`src/rtl/sample_feeder.sv`:
```
// sample_feeder: buffered sample source for the 8-bit averaging filter.
// Upstream samples enter a small FIFO over a valid/ready handshake. Once the
// fill level reaches PRIME, one sample is popped every i_rate+1 cycles into
// the registered o_data output, and an empty pop slot flags a sticky underrun.
// Optional feature macro: SAMPLE_FEEDER_ZERO_FILL_EN. When it is defined,
// o_data is forced to zero after an underrun (silence insertion). When it is
// undefined, the last popped sample is held (zero-order hold).
module sample_feeder #(
  parameter int DATA_W = 8,
  parameter int DEPTH  = 8,
  parameter int PRIME  = 4,
  parameter int RATE_W = 4
) (
  input  logic                   clk,
  input  logic                   rst,
  input  logic                   i_enable,
  input  logic [RATE_W-1:0]      i_rate,
  input  logic [DATA_W-1:0]      i_data,
  input  logic                   i_valid,
  output logic                   o_ready,
  output logic [DATA_W-1:0]      o_data,
  output logic                   o_strobe,
  output logic                   o_underrun,
  output logic [$clog2(DEPTH):0] o_level
);

  localparam int PTR_W = $clog2(DEPTH);
  localparam int LVL_W = PTR_W + 1;
  localparam logic [LVL_W-1:0] FULL_LVL  = LVL_W'(DEPTH);
  localparam logic [LVL_W-1:0] PRIME_LVL = LVL_W'(PRIME);

  typedef enum logic [1:0] {
    ST_IDLE,
    ST_PRIME,
    ST_RUN,
    ST_STARVED
  } state_e;

  state_e              state_q, state_d;
  logic [PTR_W-1:0]    wr_ptr_q, wr_ptr_d;
  logic [PTR_W-1:0]    rd_ptr_q, rd_ptr_d;
  logic [LVL_W-1:0]    level_q, level_d;
  logic [RATE_W-1:0]   cnt_q, cnt_d;
  logic [DATA_W-1:0]   data_q, data_d;
  logic                strobe_q, strobe_d;
  logic                underrun_q, underrun_d;
  logic [DATA_W-1:0]   mem_q [DEPTH];

  logic                push;
  logic                pop;

  // Ready depends only on the registered level, never on a same-cycle pop.
  assign o_ready    = (level_q != FULL_LVL);
  assign push       = i_valid && o_ready;

  assign o_data     = data_q;
  assign o_strobe   = strobe_q;
  assign o_underrun = underrun_q;
  assign o_level    = level_q;

  // Sequencer: next state, rate counter, output word and underrun flag.
  always_comb begin
    // NOTE: every output of this block gets a default first, so no path
    // through the case below leaves a variable unassigned and infers a latch.
    state_d    = state_q;
    cnt_d      = cnt_q;
    data_d     = data_q;
    strobe_d   = 1'b0;
    underrun_d = underrun_q;
    pop        = 1'b0;

    if (!i_enable) begin
      // Disable wins in every state; a tick due this cycle is simply dropped.
      state_d = ST_IDLE;
      data_d  = '0;
    end else begin
      unique case (state_q)
        ST_IDLE: begin
          state_d    = ST_PRIME;
          underrun_d = 1'b0;
        end
        ST_PRIME: begin
          if (level_q >= PRIME_LVL) begin
            state_d = ST_RUN;
            cnt_d   = '0;
          end
        end
        ST_RUN: begin
          if (cnt_q == '0) begin
            cnt_d = i_rate;
            if (level_q != '0) begin
              pop      = 1'b1;
              data_d   = mem_q[rd_ptr_q];
              strobe_d = 1'b1;
            end else begin
              underrun_d = 1'b1;
              state_d    = ST_STARVED;
`ifdef SAMPLE_FEEDER_ZERO_FILL_EN
              data_d     = '0;
`endif
            end
          end else begin
            cnt_d = cnt_q - RATE_W'(1);
          end
        end
        ST_STARVED: begin
          state_d = ST_PRIME;
        end
        default: begin
          state_d = ST_IDLE;
        end
      endcase
    end
  end

  // FIFO bookkeeping: pointers wrap naturally because DEPTH is a power of two.
  always_comb begin
    wr_ptr_d = push ? wr_ptr_q + PTR_W'(1) : wr_ptr_q;
    rd_ptr_d = pop  ? rd_ptr_q + PTR_W'(1) : rd_ptr_q;
    unique case ({push, pop})
      2'b10:   level_d = level_q + LVL_W'(1);
      2'b01:   level_d = level_q - LVL_W'(1);
      default: level_d = level_q;
    endcase
  end

  // State and control registers with synchronous reset.
  always_ff @(posedge clk) begin
    // NOTE: non-blocking assignments here so every register samples the
    // pre-edge values computed above, independent of statement order.
    if (rst) begin
      state_q    <= ST_IDLE;
      wr_ptr_q   <= '0;
      rd_ptr_q   <= '0;
      level_q    <= '0;
      cnt_q      <= '0;
      data_q     <= '0;
      strobe_q   <= 1'b0;
      underrun_q <= 1'b0;
    end else begin
      state_q    <= state_d;
      wr_ptr_q   <= wr_ptr_d;
      rd_ptr_q   <= rd_ptr_d;
      level_q    <= level_d;
      cnt_q      <= cnt_d;
      data_q     <= data_d;
      strobe_q   <= strobe_d;
      underrun_q <= underrun_d;
    end
  end

  // Sample storage written on every accepted push.
  always_ff @(posedge clk) begin
    // NOTE: the storage array has no reset; the level and pointers decide
    // which entries are valid, so clearing the data would add nothing.
    if (push) begin
      mem_q[wr_ptr_q] <= i_data;
    end
  end

endmodule

```
`config.mk`:
```
export PLATFORM = ihp-sg13g2
export DESIGN_NAME = sample_feeder
export DESIGN_NICKNAME = d
export VERILOG_FILES = /design/src/rtl/sample_feeder.sv
export SDC_FILE = /design/constraint.sdc
export NUM_CORES = 1
export LEC_CHECK = 0
export ABC_AREA = 1
export BUFFER_PORTS_ARGS = -buffer_cell sg13g2_buf_2
export CORE_ASPECT_RATIO = 0.6
export CORE_UTILIZATION = 64
export DETAILED_ROUTE_END_ITERATION = 16
export PLACE_DENSITY = 0.87
export SETUP_SLACK_MARGIN = 0.2
export SYNTH_ARGS = -nofsm -noshare
export SYNTH_HDL_FRONTEND = slang
export SYNTH_SLANG_ARGS = --single-unit
```
`constraint.sdc`:
```
create_clock -name clk -period 2.19 [get_ports clk]
set_clock_uncertainty 0.15 [all_clocks]
set_input_delay 0.219 -clock clk [delete_from_list [all_inputs] [get_ports clk]]
set_output_delay 0.219 -clock clk [all_outputs]
set_load 0.005 [all_outputs]
```
After elaboration in Yosys (flattened, before gate mapping)
Memories as Yosys holds them, arrays and structs flattened. A register that Yosys moved wholly into a read port is not among the register bits.
Index checks and enable logic that the tools add are counted.

word-level totals
  flip-flop bits (word level) = 18
  bits in latches = 0
  RAM bits = 64
  ROM bits = 0
  output and inout port bits = 15
  memories = 1

operators by class
  $add $sub $neg = 5
  $mul = 0
  divide/modulo/power cells = 0
  $lt $le $gt $ge = 1
  eq/ne operators = 9
  shifts and indexed selects = 0
  multiplexer cells = 17
  bitwise gates (word level) = 1
  reduce and logical (&&, ||, !) cells = 13

memories
  name   words  bits a word  rd ports  clocked after memory_dff  wr ports  RTL line  RTL
  mem_q  8      8            1         1                         1         47        logic [DATA_W-1:0] mem_q [DEPTH];

operator list
  operator                                             number
  one-hot mux 4 bit (2 select lines)                   2
  AND reduction 3 bit                                  3
  two-way mux 1 bit                                    8
  two-way mux 4 bit                                    2
  subtractor 4 x 1 -> 4 bit, second input constant     2
  adder 3 x 1 -> 3 bit, second input constant          2
  equality test 2 bit, second input constant           3
  two-way mux 2 bit                                    3
  inequality test 2 bit, second input constant         3
  one-hot mux 2 bit (3 select lines)                   1
  nonzero test 2 bit                                   3
  adder 4 x 1 -> 4 bit, second input constant          1
  equality test 2 x 1 -> 1 bit, second input constant  2
  >= comparator 4 x 3 -> 1 bit, second input constant  1
  zero test 4 bit                                      1
  inequality test 4 bit, second input constant         1
  AND reduction 4 bit                                  1
  nonzero test 4 bit                                   1
  OR reduction 2 bit                                   2
  zero test 2 bit                                      1
  one-hot mux 1 bit (2 select lines)                   1
  logical AND 1 bit                                    1
  inverter 1 bit                                       1

Logic depth before layout (Yosys ltp)
Gate-level depths: netlist of the first run.

  depth after elaboration = 7
  depth in mapped cells = 12

Worst setup path after synthesis of the first run
No wires, ideal clock.

  kind = reg2reg
  start point = reg level_q[0] (netlist: o_level[0])
  end point = mem mem_q[0][5]
  library setup time = 0.123 ns
  arrival = 1.074 ns
  setup slack = 0.843 ns
  cell stages (with the launch flop) = 10
  path buffers = 1
  clock period less this slack = 1.347 ns
  cell sequence = dfrbpq_1 inv_1 nand3_1 nand2_2 inv_1 nand2_1 nor3_2 buf_2 nor2_1 a21oi_1

on the way
  longest elaborated chain between the ends = 4

RTL lines
  item                                     RTL line  RTL
  from (decl)                              42        logic [LVL_W-1:0] level_q, level_d;
  from (signal assigned)                   144       level_q <= level_d;
  inequality test 4 bit                    53        assign o_ready = (level_q != FULL_LVL);
  net o_ready                              20        output logic o_ready,
  logical AND 1 bit                        54        assign push = i_valid && o_ready;
  two-way mux 1 bit                        156       if (push) begin
  two-way mux 1 bit (implied by the code)  157       mem_q[wr_ptr_q] <= i_data;
  to (decl)                                47

The timed path passes the listed nets, and every way through them passes these cells.

Worst setup path in the final report of the first run
  start point = reg level_q[0] (netlist: o_level[0])
  end point = mem mem_q[3][1]

on the way
  longest elaborated chain between the ends = 4

RTL lines
  item                                     RTL line
  inequality test 4 bit                    53
  logical AND 1 bit                        54
  two-way mux 1 bit                        156
  two-way mux 1 bit (implied by the code)  157

Every way passes these cells.

==> reports/metrics.csv, run 1 <==
metric,value,unit
synth.area.top_cells,"dfrbpq_1, a21oi_1, nand2_1, o21ai_1, nor2_1",
p_per_area,484,mW/mm²
cp_slowest_cell,dfrbpq_1,
violations,max-fanout violations,
max_freq,0.585,GHz
clockBufferDepth,2,
grt_util_all_layers,9.66,%
crit_buf_inv,3,
post_route_cells_drive_above_1_share,9.83,%
dieArea,0.0211,mm²
postCtsSetupBuffers,0,
core,0.0117,mm²
cts.htree.levels,4,
gr-total-overflow,0,
rows,22,
die-width,176,µm
power.total,4.66,mW
crit_path_end_kind,flop,
final_cells,651,
cts_buffers,17,
clkSlewWorstSetupHoldPaths,0.03,ns
drc,0,
syn_avg_cell_area,15.8,µm²
drv_fanout,1,
setup_violations,0,
antenna_found_initial,0,
firstDrtPassIters,4,
max_stage_delay,0.24,ns
start_kind,flop,
place_congestion,0.479,
ys_ff_latch,90,
finalCriticalPeriod,1.71,ns
routed_via_density,5.74,
tap-cell-count,0,
finalSetupTns,0,ns
cp_data_required_time,2.19,ns
maxCapViolations,0,
holdCritPathClass,in -> reg,
grt_setup_unrepaired,false,
cts-root-buf,buf_8,
ioPinCount,31,
areaGrowthSynthToFinish,25.3,%
status,"finished, violations left",
tritoncts,built,
crit_family,simple AND/OR/NAND/NOR gates,
fin_nets,663,
first_global_vias,3759,
vdd_ir_drop_max,5.31,mV
clkLatencyLatePin,0.29,ns
finalCritPeriodShare,78.0,%
tightestPinTransition,0.270,ns
start_util,65.6,%
grt_pass1_wl,23200,µm
ys_seq_area_share,57.4,%
synth_top_cell_by_area,dfrbpq_1,
die_h,120,µm
via_count,3739,
synth_cell_types,22,
hpwl,10600,µm
drtAntennaViolNets,0,
n_antenna_cell,0,
critPathKind,reg -> reg,
p_leak,194,nW
clock_sinks,90,
synth_ff_type,dfrbpq_1,
synth_warnings,1,
synth_top_area_share,57.4,%
relSlewSlack,89.2,%
drt_iter0_drc,220,
hold_viol,0,
syn_inst,487,
wl,14500,µm
path_max_fanout,8,
cts_hold_buffers,11,
cp_cell_sequence,inv_1 > nand3_1 > nand2_2 > nor2_1 > inv_1 > nor2_2 > nand2_2 > buf_1 > o21ai_1,
cp.arrival,1.71,ns
port_buffers,30,
drv_slew,0,
routedWlPerCell,22.2,µm
dpl.cell_count,617,
grt_max_degree,17,
cts_resized,0,
syn_area,0.00767,mm²
layout by cell type (no fill, tap or decap), types with 30 or more instances in the layout:
| cell type | synthesis | layout |
|---|---|---|
| a21oi_1 | 80 | 80 |
| buf_1 | 13 | 32 |
| nand3_1 | 34 | 34 |
| nand2_1 | 76 | 76 |
| buf_2 | 8 | 30 |
| dfrbpq_1 | 90 | 90 |
| inv_1 | 46 | 52 |
| nor2_1 | 46 | 46 |
| o21ai_1 | 57 | 57 |
| tiehi | 1 | 90 |
routing by layer:
| layer | global-route usage, % | up-vias | wire [µm] |
|---|---|---|---|
| Metal5 | 0 | - | 62 |
| Metal2 | 26.4 | 1679 | 7870 |
| Metal1 | - | 1922 | - |
| Metal4 | 0.332 | 4 | 671 |
| Metal3 | 13.7 | 134 | 5850 |
registers in the layout, summed over array words and instances (netlist names):
name and flops:
o_data 8, o_level 4, rd_ptr_q 3, wr_ptr_q 3, o_strobe 1, cnt_q 4, state_q 2, mem_q 64
o_underrun 1
cell usage after synthesis (all sizes together) (2+ instances only):
library cell / number
nand2: 81
nor2b: 4
dfrbpq: 90
o21ai: 57
nand3: 34
nor3: 13
a22oi: 2
inv: 47
buf: 21
nand2b: 2
a21oi: 80
nor2: 51
through the flow:
step / setup WS [ns] / hold WS (ns) / area (µm²) / utilization (%)
final: 0.482 / 0.0396 / 9620 / 82.3
after global routing: 0.388 / 0.0305 / 9620 / 82.3
after CTS: 0.532 / 0.0229 / 9620 / 82.3
after detailed placement: 0.624 / 0.131 / 8660 / 74.0
after global placement: 0.798 / 0.125 / 8660 / 74.0
after floorplan: 0.843 / 0.118 / 8320 / -
worst min-delay path, delay by kind of cell:
kind                   cells  cell delay (ns)
AOI/OAI and AO/OA          1             0.05
and+or+nand+nor            2             0.12
buffers and inverters      1             0.06
area by class of cell:
| cell class | instances | area, µm² |
|---|---|---|
| timing repair buffer | 73 | 684 |
| inverter | 47 | 258 |
| clock inverter | 6 | 32.7 |
| multi-input combinational | 328 | 2830 |
| tie | 90 | 653 |
| fill | 459 | 2080 |
| clock buffer | 17 | 749 |
| sequential | 90 | 4410 |
power by group:
part	total (mW)	switching (mW)	internal [mW]
Combinational	0.361	0.221	0.140
Clock	1.60	0.503	1.10
Sequential	2.69	0.101	2.59
Total	4.66	0.825	3.83
cell families (layout without fill, tap and decap cells):
kind of cell | Yosys count | count (layout) | share of synthesized area (%)
xor gates and xnor gates | 1 | 1 | 0.189
AOI/OAI and AO/OA | 139 | 139 | 16.5
DFF | 90 | 90 | 57.4
and+or+nand+nor | 188 | 188 | 20.3
buffers and inverters | 68 | 143 | 5.53
other | 1 | 90 | 0.0946
final timing paths:
| kind | startpoint | end | slack, ns | depth (start not counted) |
|---|---|---|---|---|
| worst min-delay path | i_rate[0] | cnt_q[0] | 0.04 | 4 |
| worst max register to register | o_level[0] | mem_q[3][1] | 0.48 | 9 |
| worst max-delay path | o_level[0] | mem_q[3][1] | 0.48 | 9 |
| worst min register to register | o_underrun | o_underrun | 0.14 | 2 |
Power figures use the tool's default switching activity.
==> run 2, diff against run 1 <==
ABC_AREA = 0   (was 1)
CORE_UTILIZATION = 53   (was 64)
PLACE_DENSITY = 0.77   (was 0.87)
clock period = 1.4 ns   (was 2.19 ns; I/O delays follow)
==> run 2 against run 1 <==
Effect of this change:
- the flow still finishes with violations (max-fanout violations)
- global-route usage down 2.0 points
- flip-flop and latch count unchanged
- first-iteration DRC count down 18%
- count of clock-buffer cells in the layout unchanged
- clock power up 56%
- design area up 4.8%
- die area up 16%
- combinational power up 84%
- fmax up 26%
- sequential power up 55%
- setup slack worse by 0.44 ns
- critical endpoint is now o_level[1]
==> reports/metrics.csv, run 2 <==
metric,value,unit,change
p_int,6.16,mW,was 3.83 mW
routed_via_density,5.60,,was 5.74
tap-cell-count,0,,unchanged
routedWlPerCell,26.0,µm,was 22.2 µm
finalCritPeriodShare,96.7,%,was 78.0%
areaGrowthSynthToFinish,30.9,%,was 25.3%
via_count,2873,,was 3739
grt_pass1_wl,21000,µm,was 23200 µm
wl,13300,µm,was 14500 µm
clock_sinks,90,,unchanged
drtAntennaViolNets,0,,unchanged
p_leak,333,nW,was 194 nW
top_layer,Metal4,,was Metal5
utilization,71.7,%,was 82.3%
ys_seq_area_share,57.3,%,was 57.4%
tightestPinTransition,0.281,ns,was 0.270 ns
tritoncts,built,,unchanged
wl_metal3,6150,µm,was 5850 µm
hold_viol,0,,unchanged
die_h,128,µm,was 120 µm
synth_common_cells,"dfrbpq_1, mux2_1, nor2_1",,"was dfrbpq_1, a21oi_1, nand2_1"
drv_slew,0,,unchanged
crit_path_end_kind,flop,,unchanged
synth_ff_type,dfrbpq_1,,unchanged
power_frac_comb,9.0,%,was 7.8%
synth_top_cell_by_area,dfrbpq_1,,unchanged
clkLatencyLatePin,0.30,ns,was 0.29 ns
top_register,mem_q,,unchanged
ys_ff_latch,90,,unchanged
max_freq,0.739,GHz,was 0.585 GHz
final_cell_mix,"tiehi, dfrbpq_1, mux2_1, buf_2, nor2_1",,"was dfrbpq_1, tiehi, a21oi_1, nand2_1, o21ai_1"
cp_data_required_time,1.43,ns,was 2.19 ns
status,"finished, violations left",,unchanged
hpwl,9390,µm,was 10600 µm
synth_top_area_share,57.3,%,was 57.4%
reg2reg_slack,0.05,ns,was 0.48 ns
post_route_cells_drive_above_1_share,17.5,%,was 9.83%
final_common_cell,tiehi,,
synth_most_common_cell,dfrbpq_1,,unchanged
maxCapViolations,0,,unchanged
fin_nets,525,,was 663
rows,24,,was 22
first_global_vias,3117,,was 3759
path_max_fanout,5,,was 8
synth_warnings,1,,unchanged
cts.htree.levels,4,,unchanged
synth_cell_types,30,,was 22
place_congestion,0.451,,was 0.479
cp_slowest_cell,or4_1,,was dfrbpq_1
start_kind,flop,,unchanged
grt_max_degree,17,,unchanged
violations,max-fanout violations,,unchanged
p_sw_share,16.0,%,was 17.7%
wl_metal2,6990,µm,was 7870 µm
die-width,191,µm,was 176 µm
max_stage_delay,0.22,ns,was 0.24 ns
n_antenna_cell,0,,unchanged
setup_violations,0,,unchanged
syn_area,0.00770,mm²,was 0.00767 mm²
grt_setup_unrepaired,true,,was false
relSlewSlack,88.8,%,was 89.2%
start_util,54.7,%,was 65.6%
synth.area.top_cells,"dfrbpq_1, mux2_1, mux4_1, nor2_1, nor3_1",,"was dfrbpq_1, a21oi_1, nand2_1, o21ai_1, nor2_1"
wl_metal4,198,µm,was 671 µm
cp_cell_sequence,or4_1 > nor4_2 > buf_2 > nor2_1 > a22oi_1 > mux2_1,,was inv_1 > nand3_1 > nand2_2 > nor2_1 > inv_1 > nor2_2 > nand2_2 > buf_1 > o21ai_1
syn_inst,323,,was 487
dieArea,0.0245,mm²,was 0.0211 mm²
core,0.0141,mm²,was 0.0117 mm²
p_per_area,728,mW/mm²,was 484 mW/mm²
finalCriticalPeriod,1.35,ns,was 1.71 ns
grt_util_all_layers,7.71,%,was 9.66%
port_buffers,30,,unchanged
vdd_ir_drop_max,11.1,mV,was 5.31 mV
cts_buffers,17,,unchanged
drv_fanout,1,,unchanged
largest_register_ffs,64,,unchanged
worst_slack,0.0464,ns,was 0.482 ns
p_clk_share,34.1,%,was 34.4%
drt_iter0_drc,181,,was 220
syn_avg_cell_area,23.8,µm²,was 15.8 µm²
dp_slack,0.0171,ns,was 0.624 ns
clockBufferDepth,2,,unchanged
finalSetupTns,0,ns,unchanged
clkSlewWorstSetupHoldPaths,0.03,ns,about the same
firstDrtPassIters,4,,unchanged
power.total,7.34,mW,was 4.66 mW
antenna_found_initial,0,,unchanged
cp.arrival,1.38,ns,was 1.71 ns
cts-root-buf,buf_8,,unchanged
holdCritPathClass,in -> reg,,unchanged
switching_power,1.17,mW,was 0.825 mW
p_seq_share,56.9,%,was 57.8%
gr-total-overflow,0,,unchanged
ioPinCount,31,,unchanged
dpl-instance-area,0.00888,mm²,was 0.00866 mm²
drc,0,,unchanged
fin_area,0.0101,mm²,was 0.00962 mm²
critPathKind,reg -> reg,,unchanged
run 2: cell types whose count changed in the layout (fill, tap and decap cells not counted), sizes merged, moves of 30 or more:
cell | before | now
o21ai | 57 | 9
inv | 53 | 12
nand3 | 34 | 4
nand2 | 81 | 6
mux2 | 0 | 75
a21oi | 80 | 7
run 2: final timing paths:
| check | startpoint | to | cells after the start |
|---|---|---|---|
| worst max-delay path | cnt_q[3] | o_level[1] | 6 |
| worst min-delay path | i_enable | cnt_q[0] | 4 |
| worst max register to register | cnt_q[3] | o_level[1] | 6 |
| worst min register to register | wr_ptr_q[0] | wr_ptr_q[0] | 2 |
run 2: worst max-delay path, delay by kind of cell (launching register included):
family	cells	cell delay, ns
multiplexers	1	0.18
AO/OA/AOI/OAI	1	0.10
AND/OR/NAND/NOR	3	0.46
buffers and inverters	1	0.17
flip-flops	1	0.18
run 2: metal layers:
metal / vias to the layer above / global-route usage [%]
Metal3: 31 / 12.9
Metal1: 1530 / -
Metal5: - / 0
Metal2: 1312 / 18.7
Metal4: 0 / 0
run 2: cells by family (layout without fill, tap and decap cells):
| logic type | after synthesis | count (layout) | share of synthesized area [%] |
|---|---|---|---|
| compound gates | 17 | 17 | 2.03 |
| xor+xnor | 7 | 7 | 1.32 |
| buf+inv | 23 | 124 | 2.40 |
| flops | 90 | 90 | 57.3 |
| mux | 91 | 91 | 25.6 |
| other cells | 1 | 90 | 0.0943 |
| simple gates | 94 | 94 | 11.3 |
run 2: timing repair:
item	CTS	global route
resized for setup	12	7
hold buffers	14	0
endpoints found under the setup margin	83	87
pin swaps	8	9
endpoints found under the hold margin	76	0
setup buffers	12	6
gates cloned	0	0
run 2: layout make-up:
type | count | area [µm²]
inverter | 6 | 32.7
timing repair buffer | 95 | 1070
clock buffer | 17 | 749
tie | 90 | 653
sequential | 90 | 4420
fill | 569 | 3980
multi-input combinational | 209 | 3120
clock inverter | 6 | 32.7
run 2: power by group through the flow:
stage | sequential, mW | combinational, mW | clock, mW
floorplan | 4.14 | 0.466 | 0
global placement | 4.19 | 0.576 | 0
detailed placement | 4.21 | 0.595 | 0
CTS | 4.17 | 0.648 | 2.54
global route | 4.21 | 0.728 | 2.63
finish | 4.17 | 0.663 | 2.50
run 2: stage by stage:
stage,hold WS (ns),instances
after floorplan,0.0966,412
final,0.0372,513
after CTS,0.00268,507
after global placement,0.138,458
after detailed placement,0.145,458
after global routing,0.0272,513
==> run 3, diff against run 2 <==
CORE_UTILIZATION = 55   (was 53)
CTS_BUF_LIST = sg13g2_buf_4 sg13g2_buf_8   (was not set)
PLACE_DENSITY = 0.8   (was 0.77)
==> run 3 against run 2 <==
Effect of this change:
- the run ends with max-fanout violations, negative setup slack unresolved
- via count up 5.0%
- first-iteration DRC count down 35%
- fmax down 3.8%
- design area down 1.1%
- count of clock-buffer cells in the layout unchanged
- die area down 2.8%
- sequential power about the same
- global-route usage up 0.25 points
- clock power down 38%
- critical path depth unchanged
- power down 13%
- critical path type unchanged
- largest cell class unchanged
==> reports/metrics.csv, run 3 (synthesis gave the netlist of run 2 again) <==
metric,value,unit,change
fin_nets,527,,was 525
power.total,6.41,mW,was 7.34 mW
max_freq,0.711,GHz,was 0.739 GHz
drc,0,,unchanged
top_layer,Metal5,,was Metal4
fill_cells,501,,was 569
fin_area,0.00997,mm²,was 0.0101 mm²
holdCritPathClass,in -> reg,,unchanged
routedWlPerCell,28.5,µm,was 26.0 µm
port_buffers,30,,unchanged
final_common_cell,tiehi,,unchanged
gr-total-overflow,0,,unchanged
path_max_fanout,5,,unchanged
areaGrowthSynthToFinish,29.5,%,was 30.9%
crit_path_end_kind,flop,,unchanged
hpwl,9630,µm,was 9390 µm
ioPinCount,31,,unchanged
clkLatencyLatePin,0.23,ns,was 0.30 ns
wl,14700,µm,was 13300 µm
grt_pass1_wl,21000,µm,about the same
utilization,75.4,%,was 71.7%
wl_metal2,7750,µm,was 6990 µm
final_cell_mix,"tiehi, dfrbpq_1, mux2_1, buf_2, buf_8",,"was tiehi, dfrbpq_1, mux2_1, buf_2, nor2_1"
maxCapViolations,0,,unchanged
rows,23,,was 24
die_h,127,µm,was 128 µm
grt_setup_unrepaired,true,,unchanged
firstDrtPassIters,4,,unchanged
core,0.0132,mm²,was 0.0141 mm²
via_count,3018,,was 2873
wl_metal3,6420,µm,was 6150 µm
clockBufferDepth,2,,unchanged
finalCritPeriodShare,101,%,was 96.7%
place_congestion,0.458,,was 0.451
cts-root-buf,buf_8,,unchanged
status,"finished, violations left",,unchanged
holdWs,0.0158,ns,was 0.0372 ns
post_route_cells_drive_above_1_share,23.5,%,was 17.5%
relSlewSlack,89.1,%,was 88.8%
n_antenna_cell,0,,unchanged
cts.htree.levels,4,,unchanged
wl_metal4,470,µm,was 198 µm
setup_violations,1,,was 0
dpl-instance-area,0.00882,mm²,was 0.00888 mm²
clkSlewWorstSetupHoldPaths,0.03,ns,about the same
largest_register_ffs,64,,unchanged
critPathKind,reg -> reg,,unchanged
drv_fanout,1,,unchanged
p_per_area,643,mW/mm²,was 728 mW/mm²
cp_data_required_time,1.35,ns,was 1.43 ns
vdd_ir_drop_max,5.54,mV,was 11.1 mV
first_global_vias,2994,,was 3117
hold_viol,0,,unchanged
drv_slew,0,,unchanged
worst_slack,-0.00721,ns,was 0.0464 ns
tap-cell-count,0,,unchanged
top_register,mem_q,,unchanged
grt_util_all_layers,7.97,%,was 7.71%
finalCriticalPeriod,1.41,ns,was 1.35 ns
grt_max_degree,17,,unchanged
violations,"max-fanout violations, negative setup slack",,was max-fanout violations
start_util,58.2,%,was 54.7%
tightestPinTransition,0.274,ns,was 0.281 ns
drtAntennaViolNets,0,,unchanged
drt_iter0_drc,118,,was 181
antenna_found_initial,0,,unchanged
finalSetupTns,-0.00721,ns,was 0 ns
p_leak,285,nW,was 333 nW
tritoncts,built,,unchanged
routed_via_density,5.86,,was 5.60
start_kind,flop,,unchanged
dieArea,0.0238,mm²,was 0.0245 mm²
cp.arrival,1.36,ns,was 1.38 ns
cts_buffers,17,,unchanged
clock_sinks,90,,unchanged
die-width,188,µm,was 191 µm
multi_input_area,0.00323,mm²,was 0.00312 mm²
regArea,0.00442,mm²,about the same
## run 3: area by class of cell
type | instances | share of cell area, %
inverter | 6 | 0.328
clock inverter | 6 | 0.328
tie | 90 | 6.55
sequential | 90 | 44.3
multi-input combinational | 209 | 32.4
timing repair buffer | 97 | 12.0
clock buffer | 17 | 4.02
## run 3: power by group
part	switching, mW	internal [mW]	total, mW
clock	0.650	0.897	1.55
sequential	0.148	4.02	4.17
combinational	0.274	0.421	0.695
## run 3: per-layer routing
| layer | up-vias | track usage, % |
|---|---|---|
| Metal1 | 1535 | - |
| Metal4 | 2 | 0.117 |
| Metal3 | 89 | 12.9 |
| Metal2 | 1392 | 19.7 |
| Metal5 | - | 0 |
## run 3: through the flow
stage | std cells | worst slack [ns]
after global placement | 461 | 0.0513
after floorplan | 412 | 0.00287
after global routing | 515 | -0.0615
after CTS | 502 | 0.0509
final | 515 | -0.00721
after detailed placement | 461 | 0.0112
## run 3: path summary, 6_finish.rpt
path / end / slack, ns / startpoint / cells after the start
hold / removal: mem_q[3][6] / 0.02 / i_data[6] / 2
setup reg to reg: o_level[0] / -0.007 / o_level[1] / 6
hold reg to reg: mem_q[7][7] / 0.17 / mem_q[7][7] / 1
setup / recovery: o_level[0] / -0.007 / o_level[1] / 6
## run 3: what timing repair did
action                     in CTS  in global routing
hold endpoints to repair        5                  2
setup endpoints to repair      84                 88
gates resized for setup        18                 50
pin swaps                      11                 13
hold buffers                    4                  2
setup buffers                  14                 11
## run 3: worst max-delay path: stages, from the launching register on
cell,delay [ns]
dfrbpq_2,0.19
or2_1,0.13
o21ai_1,0.18
buf_2,0.17
xor2_1,0.21
xnor2_1,0.13
nor2b_1,0.11
